==> config.mk <==
export PLATFORM = ihp-sg13g2
export DESIGN_NAME = uart_rx_frame_ctrl_flat
export DESIGN_NICKNAME = d
export VERILOG_FILES = /design/src/rtl/uart_frame_pkg.sv /design/src/rtl/uart_rx_frame_ctrl_if.sv /design/src/rtl/uart_timeout_timer.sv /design/src/rtl/uart_rx_frame_ctrl.sv /design/src/flat_wrapper.sv
export SDC_FILE = /design/constraint.sdc
export NUM_CORES = 1
export LEC_CHECK = 0
export ABC_CLOCK_PERIOD_IN_PS = 1700
export BUFFER_PORTS_ARGS = -buffer_cell sg13g2_buf_1
export CAP_MARGIN = 25
export CORE_MARGIN = 30
export CORE_UTILIZATION = 50
export CTS_CLUSTER_SIZE = 5
export DETAILED_ROUTE_END_ITERATION = 10
export PLACE_DENSITY = 0.8
export SETUP_SLACK_MARGIN = 0.4
export SKIP_CTS_REPAIR_TIMING = 1
export SYNTH_ARGS = -nofsm -noshare
export SYNTH_HDL_FRONTEND = slang
export SYNTH_HIERARCHICAL = 1
export SYNTH_SLANG_ARGS = --single-unit
==> constraint.sdc <==
create_clock -name clk -period 1.7 [get_ports clk]
set_clock_uncertainty 0.05 [all_clocks]
set_input_delay 0.255 -clock clk [delete_from_list [all_inputs] [get_ports clk]]
set_output_delay 0.255 -clock clk [all_outputs]
set_load 0.02 [all_outputs]
==> src/rtl/uart_frame_pkg.sv <==
// Shared types for the UART frame controller: FSM states, error codes and the
// default SYNC marker. The S_CHK state exists only when UART_FRAME_CHKSUM_EN
// is defined.
package uart_frame_pkg;

  localparam logic [7:0] SYNC_BYTE_DEFAULT = 8'hA5;

  typedef enum logic [2:0] {
    S_IDLE    = 3'd0,
    S_DEST    = 3'd1,
    S_LEN     = 3'd2,
    S_PAYLOAD = 3'd3
`ifdef UART_FRAME_CHKSUM_EN
    , S_CHK   = 3'd4
`endif
  } state_t;

  typedef enum logic [1:0] {
    ERR_BAD_CHK  = 2'd0,
    ERR_BAD_DEST = 2'd1,
    ERR_BAD_LEN  = 2'd2,
    ERR_TIMEOUT  = 2'd3
  } err_code_t;

endpackage

==> src/rtl/uart_rx_frame_ctrl_if.sv <==
// Byte-stream and payload bundle of the UART frame controller.
//   rx_data/rx_valid                 : received bytes from the UART receiver
//   pl_data/pl_valid/pl_dest/pl_last : payload stream to the consumers
//   frame_ok/frame_err/err_code      : frame completion status
//   busy                             : controller is inside a frame
// slave = the frame controller, master = the receiver/consumer side.
interface uart_rx_frame_ctrl_if
  import uart_frame_pkg::*;
#(
  parameter int unsigned DEST_W = 2
);
  logic [7:0]        rx_data;
  logic              rx_valid;
  logic [7:0]        pl_data;
  logic              pl_valid;
  logic [DEST_W-1:0] pl_dest;
  logic              pl_last;
  logic              frame_ok;
  logic              frame_err;
  err_code_t         err_code;
  logic              busy;

  modport master (
    output rx_data, rx_valid,
    input  pl_data, pl_valid, pl_dest, pl_last, frame_ok, frame_err, err_code, busy
  );

  modport slave (
    input  rx_data, rx_valid,
    output pl_data, pl_valid, pl_dest, pl_last, frame_ok, frame_err, err_code, busy
  );
endinterface

==> src/rtl/uart_timeout_timer.sv <==
// Inter-byte timeout timer.
//   clk, rst : clock, synchronous active-high reset
//   run      : count while high, clear while low
//   kick     : clear the count (a byte arrived)
//   expired  : same-cycle pulse in the cycle the count sits at CYCLES-1;
//              suppressed by kick so an arriving byte always wins
module uart_timeout_timer #(
  parameter int unsigned CYCLES = 100_000
) (
  input  logic clk,
  input  logic rst,
  input  logic run,
  input  logic kick,
  output logic expired
);
  localparam int unsigned CNT_W = (CYCLES > 2) ? $clog2(CYCLES) : 1;

  logic [CNT_W-1:0] cnt_q;
  logic             at_limit;

  assign at_limit = (cnt_q == CNT_W'(CYCLES - 1));
  assign expired  = run && !kick && at_limit;

  // Saturating count; cleared on reset, on every byte and while idle.
  always_ff @(posedge clk) begin
    if (rst || kick || !run) begin
      cnt_q <= '0;
    end else if (!at_limit) begin
      cnt_q <= cnt_q + CNT_W'(1);
    end
  end
endmodule

==> src/rtl/uart_rx_frame_ctrl.sv <==
// UART frame controller: hunts SYNC, decodes DEST/LEN, streams LEN payload
// bytes to destination DEST and reports frame_ok / frame_err (+err_code).
// Optional trailing XOR checksum byte enabled by macro UART_FRAME_CHKSUM_EN.
// Ports:
//   clk, rst : clock, synchronous active-high reset
//   bus      : uart_rx_frame_ctrl_if.slave (rx byte stream in, payload/status out)
// All bus outputs are registered, one clk after the causing rx_valid.
module uart_rx_frame_ctrl
  import uart_frame_pkg::*;
#(
  parameter int unsigned CLK_FREQUENCY_HZ = 50_000_000,
  parameter logic [7:0]  SYNC_BYTE        = SYNC_BYTE_DEFAULT,
  parameter int unsigned NUM_DEST         = 4,
  parameter int unsigned MAX_LEN          = 16,
  parameter int unsigned TIMEOUT_CYCLES   = 100_000
) (
  input logic                clk,
  input logic                rst,
  uart_rx_frame_ctrl_if.slave bus
);
  localparam int unsigned DEST_W = $clog2(NUM_DEST);
  localparam int unsigned CNT_W  = $clog2(MAX_LEN + 1);

  // Reject configurations the datapath widths cannot represent.
  if (CLK_FREQUENCY_HZ == 0 || NUM_DEST < 2 || NUM_DEST > 256 ||
      MAX_LEN < 1 || MAX_LEN > 255 || TIMEOUT_CYCLES < 2) begin : g_bad_cfg
    $error("uart_rx_frame_ctrl: unsupported parameter set");
  end

  state_t            state_q, state_d;
  logic [DEST_W-1:0] dest_q, dest_d;
  logic [CNT_W-1:0]  len_q, len_d;
  logic [CNT_W-1:0]  cnt_q, cnt_d;
  logic [7:0]        pl_data_q, pl_data_d;
  logic              pl_valid_q, pl_valid_d;
  logic              pl_last_q, pl_last_d;
  logic              ok_q, ok_d;
  logic              err_q, err_d;
  err_code_t         code_q, code_d;
  logic              busy_q;
  logic              tmo_expired;
`ifdef UART_FRAME_CHKSUM_EN
  logic [7:0]        chk_q, chk_d;
`endif

  uart_timeout_timer #(.CYCLES(TIMEOUT_CYCLES)) u_timer (
    .clk     (clk),
    .rst     (rst),
    .run     (state_q != S_IDLE),
    .kick    (bus.rx_valid),
    .expired (tmo_expired)
  );

  // Next-state and next-output logic.
  always_comb begin
    state_d    = state_q;
    dest_d     = dest_q;
    len_d      = len_q;
    cnt_d      = cnt_q;
    pl_data_d  = pl_data_q;
    pl_valid_d = 1'b0;
    pl_last_d  = 1'b0;
    ok_d       = 1'b0;
    err_d      = 1'b0;
    code_d     = code_q;
`ifdef UART_FRAME_CHKSUM_EN
    chk_d      = chk_q;
`endif
    if (bus.rx_valid) begin
      unique case (state_q)
        S_IDLE: begin
          if (bus.rx_data == SYNC_BYTE) begin
            state_d = S_DEST;
            cnt_d   = '0;
`ifdef UART_FRAME_CHKSUM_EN
            chk_d   = 8'h00;
`endif
          end
        end
        S_DEST: begin
          if (32'(bus.rx_data) < NUM_DEST) begin
            dest_d  = DEST_W'(bus.rx_data);
            state_d = S_LEN;
`ifdef UART_FRAME_CHKSUM_EN
            chk_d   = chk_q ^ bus.rx_data;
`endif
          end else begin
            err_d   = 1'b1;
            code_d  = ERR_BAD_DEST;
            state_d = S_IDLE;
          end
        end
        S_LEN: begin
          if (bus.rx_data != 8'h00 && 32'(bus.rx_data) <= MAX_LEN) begin
            len_d   = CNT_W'(bus.rx_data);
            state_d = S_PAYLOAD;
`ifdef UART_FRAME_CHKSUM_EN
            chk_d   = chk_q ^ bus.rx_data;
`endif
          end else begin
            err_d   = 1'b1;
            code_d  = ERR_BAD_LEN;
            state_d = S_IDLE;
          end
        end
        S_PAYLOAD: begin
          pl_valid_d = 1'b1;
          pl_data_d  = bus.rx_data;
          cnt_d      = cnt_q + CNT_W'(1);
`ifdef UART_FRAME_CHKSUM_EN
          chk_d      = chk_q ^ bus.rx_data;
`endif
          if (cnt_q + CNT_W'(1) == len_q) begin
            pl_last_d = 1'b1;
`ifdef UART_FRAME_CHKSUM_EN
            state_d   = S_CHK;
`else
            ok_d      = 1'b1;
            state_d   = S_IDLE;
`endif
          end
        end
`ifdef UART_FRAME_CHKSUM_EN
        S_CHK: begin
          if (bus.rx_data == chk_q) begin
            ok_d   = 1'b1;
          end else begin
            err_d  = 1'b1;
            code_d = ERR_BAD_CHK;
          end
          state_d = S_IDLE;
        end
`endif
        default: state_d = S_IDLE;
      endcase
    end
    // Timer never expires in a cycle carrying a byte, so this cannot collide.
    if (tmo_expired) begin
      err_d   = 1'b1;
      code_d  = ERR_TIMEOUT;
      state_d = S_IDLE;
    end
  end

  // State and output registers.
  always_ff @(posedge clk) begin
    if (rst) begin
      state_q    <= S_IDLE;
      dest_q     <= '0;
      len_q      <= '0;
      cnt_q      <= '0;
      pl_data_q  <= 8'h00;
      pl_valid_q <= 1'b0;
      pl_last_q  <= 1'b0;
      ok_q       <= 1'b0;
      err_q      <= 1'b0;
      code_q     <= ERR_BAD_CHK;
      busy_q     <= 1'b0;
`ifdef UART_FRAME_CHKSUM_EN
      chk_q      <= 8'h00;
`endif
    end else begin
      state_q    <= state_d;
      dest_q     <= dest_d;
      len_q      <= len_d;
      cnt_q      <= cnt_d;
      pl_data_q  <= pl_data_d;
      pl_valid_q <= pl_valid_d;
      pl_last_q  <= pl_last_d;
      ok_q       <= ok_d;
      err_q      <= err_d;
      code_q     <= code_d;
      busy_q     <= (state_d != S_IDLE);
`ifdef UART_FRAME_CHKSUM_EN
      chk_q      <= chk_d;
`endif
    end
  end

  assign bus.pl_data   = pl_data_q;
  assign bus.pl_valid  = pl_valid_q;
  assign bus.pl_dest   = dest_q;
  assign bus.pl_last   = pl_last_q;
  assign bus.frame_ok  = ok_q;
  assign bus.frame_err = err_q;
  assign bus.err_code  = code_q;
  assign bus.busy      = busy_q;
endmodule
==> src/flat_wrapper.sv <==
// flat-port wrapper written by rule: the top's interface ports become plain ports
module uart_rx_frame_ctrl_flat import uart_frame_pkg::*;
#(
  parameter int unsigned CLK_FREQUENCY_HZ = 50_000_000,
  parameter logic [7:0]  SYNC_BYTE        = SYNC_BYTE_DEFAULT,
  parameter int unsigned NUM_DEST         = 4,
  parameter int unsigned MAX_LEN          = 16,
  parameter int unsigned TIMEOUT_CYCLES   = 100_000
)
  (clk, rst, bus_rx_data, bus_rx_valid, bus_pl_data, bus_pl_valid, bus_pl_dest, bus_pl_last, bus_frame_ok, bus_frame_err, bus_err_code, bus_busy);
  uart_rx_frame_ctrl_if bus_i ();
  input logic clk;
  input logic rst;
  input wire logic [$bits(bus_i.rx_data)-1:0] bus_rx_data;
  input wire logic [$bits(bus_i.rx_valid)-1:0] bus_rx_valid;
  output wire logic [$bits(bus_i.pl_data)-1:0] bus_pl_data;
  output wire logic [$bits(bus_i.pl_valid)-1:0] bus_pl_valid;
  output wire logic [$bits(bus_i.pl_dest)-1:0] bus_pl_dest;
  output wire logic [$bits(bus_i.pl_last)-1:0] bus_pl_last;
  output wire logic [$bits(bus_i.frame_ok)-1:0] bus_frame_ok;
  output wire logic [$bits(bus_i.frame_err)-1:0] bus_frame_err;
  output wire logic [$bits(bus_i.err_code)-1:0] bus_err_code;
  output wire logic [$bits(bus_i.busy)-1:0] bus_busy;
  assign bus_i.rx_data = bus_rx_data;
  assign bus_i.rx_valid = bus_rx_valid;
  assign bus_pl_data = bus_i.pl_data;
  assign bus_pl_valid = bus_i.pl_valid;
  assign bus_pl_dest = bus_i.pl_dest;
  assign bus_pl_last = bus_i.pl_last;
  assign bus_frame_ok = bus_i.frame_ok;
  assign bus_frame_err = bus_i.frame_err;
  assign bus_err_code = bus_i.err_code;
  assign bus_busy = bus_i.busy;
  uart_rx_frame_ctrl #(.CLK_FREQUENCY_HZ(CLK_FREQUENCY_HZ), .SYNC_BYTE(SYNC_BYTE), .NUM_DEST(NUM_DEST), .MAX_LEN(MAX_LEN), .TIMEOUT_CYCLES(TIMEOUT_CYCLES)) u_core (.clk(clk), .rst(rst), .bus(bus_i));
endmodule
## Yosys cells after proc, flatten, opt, wreduce, memory -nomap -nowiden

Index checks and enable logic that the tools add are counted.

| storage, ports and cells | value |
|---|---|
| register bits after elaboration | 46 |
| bits of input ports | 11 |
| output and inout port bits | 17 |
| word-level logic and storage cells | 68 |

| cells by class | value |
|---|---|
| add/subtract/negate cells | 2 |
| $lt $le $gt $ge | 2 |
| equal/unequal tests | 9 |
| muxes and demuxes | 21 |
| bitwise gates (word level) | 2 |
| reductions and logical operators | 21 |

Operator list:

| kind | count |
|---|---|
| 17-bit by 1-bit adder with 17-bit output, second input constant | 1 |
| 17-bit equality test, second input constant | 1 |
| 2-bit two-way mux | 6 |
| 3-bit two-way mux | 4 |
| 3-bit case mux with 4 select lines | 1 |
| 5-bit case mux with 2 select lines | 1 |
| 3-bit AND reduction | 3 |
| 3-bit nonzero test | 3 |
| 8-bit equality test, second input constant | 1 |
| 8-bit by 5-bit <= comparator with 1-bit output, second input constant | 1 |
| 8-bit by 3-bit < comparator with 1-bit output, second input constant | 1 |
| 8-bit nonzero test | 1 |
| 3-bit by 2-bit equality test with 1-bit output, second input constant | 2 |
| 1-bit two-way mux | 6 |
| 3-bit by 2-bit inequality test with 1-bit output, second input constant | 2 |
| 5-bit by 1-bit adder with 5-bit output, second input constant | 1 |
| 5-bit equality test | 1 |
| 5-bit two-way mux | 1 |
| 2-bit case mux with 2 select lines | 1 |
| 4-bit AND reduction | 1 |
| 2-bit nonzero test | 2 |
| 3-bit by 1-bit equality test with 1-bit output, second input constant | 1 |
| 1-bit logical AND | 3 |
| 3-bit zero test | 1 |
| other kinds (8) | 11 |

## Depth between registers and ports, before layout

| logic depth | value |
|---|---|
| depth after elaboration | 7 |
| gate-level depth with buffers | 8 |
| gate-level depth less buffers | 8 |

## By module

Netlist, hierarchy kept.

By module, submodules not included:

| module | instances | cells each | area an instance (sq um) | seq. area each (sq um) |
|---|---|---|---|---|
| uart_rx_frame_ctrl | 1 | 165 | 2723.4 | 1420.7 |
| uart_timeout_timer | 1 | 97 | 1647.5 | 832.8 |

## Least setup slack after synthesis

OpenSTA, ideal clock, no wires.

| path | value |
|---|---|
| path type | reg-to-reg |
| from | register u_core.u_timer.cnt_q[11] |
| to | register u_core.busy_q (netlist: u_core/bus.busy) |
| setup time | 121 ps |
| data arrival time | 1094 ps |
| data required time | 1529 ps |
| path slack | 435 ps |
| cell stages (with the launch flop) | 9 |
| path buffers | 0 |
| clock period less this slack | 1265 ps |
| path through | dfrbpq_1 -> or2_1 -> nor4_2 -> nand3_1 -> nor2_1 -> nor2_1 -> o21ai_1 -> a21oi_2 -> or3_1 |

| between the ends | value |
|---|---|
| longest elaborated chain between the ends | 4 |

RTL lines:

| what | line | source |
|---|---|---|
| start: declaration | uart_timeout_timer.sv:18 | `logic [CNT_W-1:0] cnt_q;` |
| start signal: assignment | uart_timeout_timer.sv:29 | `cnt_q <= cnt_q + CNT_W'(1);` |
| 17-bit equality test | uart_timeout_timer.sv:21 | `assign at_limit = (cnt_q == CNT_W'(CYCLES - 1));` |
| 1-bit logical AND | uart_timeout_timer.sv:22 | `assign expired = run && !kick && at_limit;` |
| via u_core.tmo_expired | uart_rx_frame_ctrl.sv:41 | `logic tmo_expired;` |
| 3-bit two-way mux | uart_rx_frame_ctrl.sv:138 | `if (tmo_expired) begin` |
| 3-bit nonzero test | uart_rx_frame_ctrl.sv:173 | `busy_q <= (state_d != S_IDLE);` |
| end signal: assignment | uart_rx_frame_ctrl.sv:173 |  |
| end: declaration | uart_rx_frame_ctrl.sv:40 | `logic busy_q;` |

The timed path passes the listed nets, and every way through them passes these cells.
A chain may end at the register's enable or synchronous reset.

## Final worst setup path

| path | value |
|---|---|
| from | register u_core.cnt_q[2] |
| to | register u_core.busy_q (netlist: u_core/bus.busy) |

| between the ends | value |
|---|---|
| longest elaborated chain between the ends | 7 |

RTL lines:

| what | line | source |
|---|---|---|
| start: declaration | uart_rx_frame_ctrl.sv:33 | `logic [CNT_W-1:0] cnt_q, cnt_d;` |
| start signal: assignment | uart_rx_frame_ctrl.sv:166 | `cnt_q <= cnt_d;` |
| 5-bit by 1-bit adder with 5-bit output | uart_rx_frame_ctrl.sv:113 | `if (cnt_q + CNT_W'(1) == len_q) begin` |
| 5-bit equality test | uart_rx_frame_ctrl.sv:113 |  |
| 3-bit two-way mux | uart_rx_frame_ctrl.sv:113 |  |
| 3-bit case mux with 4 select lines | uart_rx_frame_ctrl.sv:70 | `unique case (state_q)` |
| 3-bit two-way mux | uart_rx_frame_ctrl.sv:69 | `if (bus.rx_valid) begin` |
| 3-bit two-way mux | uart_rx_frame_ctrl.sv:138 |  |
| 3-bit nonzero test | uart_rx_frame_ctrl.sv:173 |  |

Every way passes these cells.

==> flow_summary.ini <==
[status]
outcome = completed

[pwr]
ir_drop_uv = 5950
total_power_mw = 1.98
p_leak_nw = 224
p_per_area_nw_per_um2 = 387

[logic_synthesis]
yosys_warnings = 5
synth_top_area_frac = 0.516
synth-xor-area-share = 0.0531
synth_compound_area_frac = 0.115
synth.area.mux_share = 0.0208
synth.avg_cell_area_um2 = 16.7
ys_ff_latch = 46
synth_area_leaders = dfrbpq_1, nand2_1, a21oi_1
synth_cells = 262
ys.flop_type = dfrbpq_1
yosysTopAreaCell = dfrbpq_1
yosys.area_share.simple = 0.263
yosysUniqueCellTypes = 35
syn_area_um2 = 4370
synth_comb_area_leader = simple AND/OR/NAND/NOR gates
ys_seq_area_frac = 0.516

[setup_path]
worst_setup_path_end_kind = register
r2r-start = u_core/cnt_q[2]
crit_path_start = u_core/cnt_q[2]
r2r_slack_ps = 370
reg2reg_depth = 6
crit_arrival_ps = 1380
crit_cells = 6
criticalPathCategory = register to register
cp_slowest_cell = dfrbpq_1
endpoint = u_core/bus.busy
slowest_delay_ps = 250
startpoint_type = register
crit_family = compound AO/OA/AOI/OAI gates
cp_data_required_time_ps = 1760
r2r-end = u_core/bus.busy
critical_path.most_common_cell = a221oi_1
cp_max_fo = 5
cp_cell_sequence = xnor2_1, and3_1, a221oi_1, a221oi_1, a21oi_2, or3_1
critPathBufInv = 0

[floorplanning]
die_h_um = 153
die_area_um2 = 23600
core_um2 = 8450
rows = 24
nWellTaps = 0
start_util = 0.517
io_pins = 28
die_width_um = 153

[placement]
io_buffers = 27
place_area_um2 = 4890
place_inst = 335
hpwl_um = 5900
gp_congestion = 0.507

[routing]
metal3WireLength_um = 3560
ant_nets = 0
routed_via_density = 5.49
route.vias.total = 1942
drt_iter0_drc = 126
dr.pass1.iters = 4
metal4WireLength_um = 60
wl_per_cell_um = 21.1
drc = 0
metal2_length_um = 3840
drt_wl_total_um = 7460

[timing]
period_minus_slack_ps = 1330
worstMarginPinSlew_ps = 296
period_share = 0.780
setup_viol = 0
slew_viol_final = 0
hold_viol = 0
fin_setup_tns_ps = 0
max_freq_mhz = 755
drv_fanout = 0
slew_headroom = 0.882
rsz0062_at_grt = yes

[clock_tree]
clockBufferDepth = 2
cts_sinks = 46
htreeDepth = 3
cts_inserted_buffers = 9
clkTransAtPathRegs_ps = 40
clock_latency_ps = 220
cts_root_buf = buf_4
cts_tree = done

[global_route]
grt_pass1_vias = 1963
grt_pass1_wl_um = 11700
antenna_found_initial = 0
gr-usage-all-layers = 0.0430
grt_max_degree = 9
gr-total-overflow = 0

[cells_and_area]
fin_area_um2 = 5110
drive_above_1_share = 0.0763
antenna_cells = 0
fin_nets = 365
syn2layout_area_growth_pct = 16.9
mostFrequentLayoutCells = dfrbpq_1, tiehi, buf_1
fin_cells = 354

[hold_path]
min_path_type = primary input to register

[flow_run]
max_cap_viol_count = 0
[routing by layer]
metal   vias up  share of wire  track usage
Metal5        -              0            0
Metal4        0         0.0080            0
Metal3       12           0.48       0.0731
Metal2      860           0.51        0.102
Metal1     1070              -            -
[cells in the mapped netlist, types with 3 or more instances]
master	count
nor4_2	4
dfrbpq_1	46
nand2_1	32
buf_1	5
mux2_1	5
nand2b_1	7
nand4_1	6
nor3_1	6
xor2_1	3
or2_1	4
nor4_1	5
nor2_2	3
o21ai_1	18
and3_1	3
a21o_1	3
nor2b_1	9
nor2_1	22
and2_1	6
nand3_1	5
a221oi_1	4
inv_1	11
xnor2_1	13
a21oi_1	25
[worst min path at each step]
stage	startpoint	to	depth (start not counted)
2_1_floorplan	u_core/u_timer/cnt_q[3]	u_core/u_timer/cnt_q[3]	2
3_3_place_gp	u_core/bus.pl_data[3]	u_core/bus.pl_data[3]	2
3_5_place_dp	u_core/bus.pl_data[3]	u_core/bus.pl_data[3]	2
4_1_cts	bus_rx_data[7]	u_core/bus.pl_data[7]	3
5_1_grt	bus_rx_data[7]	u_core/bus.pl_data[7]	3
6_report	bus_rx_data[7]	u_core/bus.pl_data[7]	3
[power by group]
part,switching (mW),internal [mW]
logic,0.0502,0.0219
registers,0.00436,1.47
clock network,0.231,0.198
[kinds of logic (layout without fill, tap and decap cells)]
| group | Yosys count | count (layout) |
|---|---|---|
| simple gates | 123 | 123 |
| compound gates | 51 | 51 |
| flops | 46 | 46 |
| buf+inv | 19 | 67 |
| xor+xnor | 16 | 16 |
| mux | 5 | 5 |
| other cells | 2 | 46 |
[worst reg2reg max path, stage delays in order (launching register included)]
cell	delay (ps)
dfrbpq_1	250
xnor2_1	160
and3_1	160
a221oi_1	150
a221oi_1	210
a21oi_2	100
or3_1	150
[layout make-up]
cell class	count	area, µm²
Fill cell	461	3340
Sequential cell	46	2250
Tie cell	46	334
Inverter	11	59.9
Timing Repair Buffer	45	341
Multi-Input combinational cell	195	1980
Clock inverter	2	10.9
Clock buffer	9	131
[per-stage QoR]
stage	worst slack [ps]	hold slack, ps	utilization
after floorplan	435	223	-
after global placement	316	237	0.579
after detailed placement	267	242	0.579
after CTS	256	163	0.596
after global routing	308	155	0.605
final	375	173	0.605
[flip-flops by register name, summed over array words and instances (netlist names)]
register	cells
u_core/bus.busy	1
u_core/bus.err_code	2
u_core/bus.frame_err	1
u_core/bus.frame_ok	1
u_core/bus.pl_data	8
u_core/bus.pl_dest	2
u_core/bus.pl_valid	1
u_core/cnt_q	5
u_core/len_q	5
u_core/state_q	3
u_core/u_timer/cnt_q	17
Power figures use the tool's default switching activity.
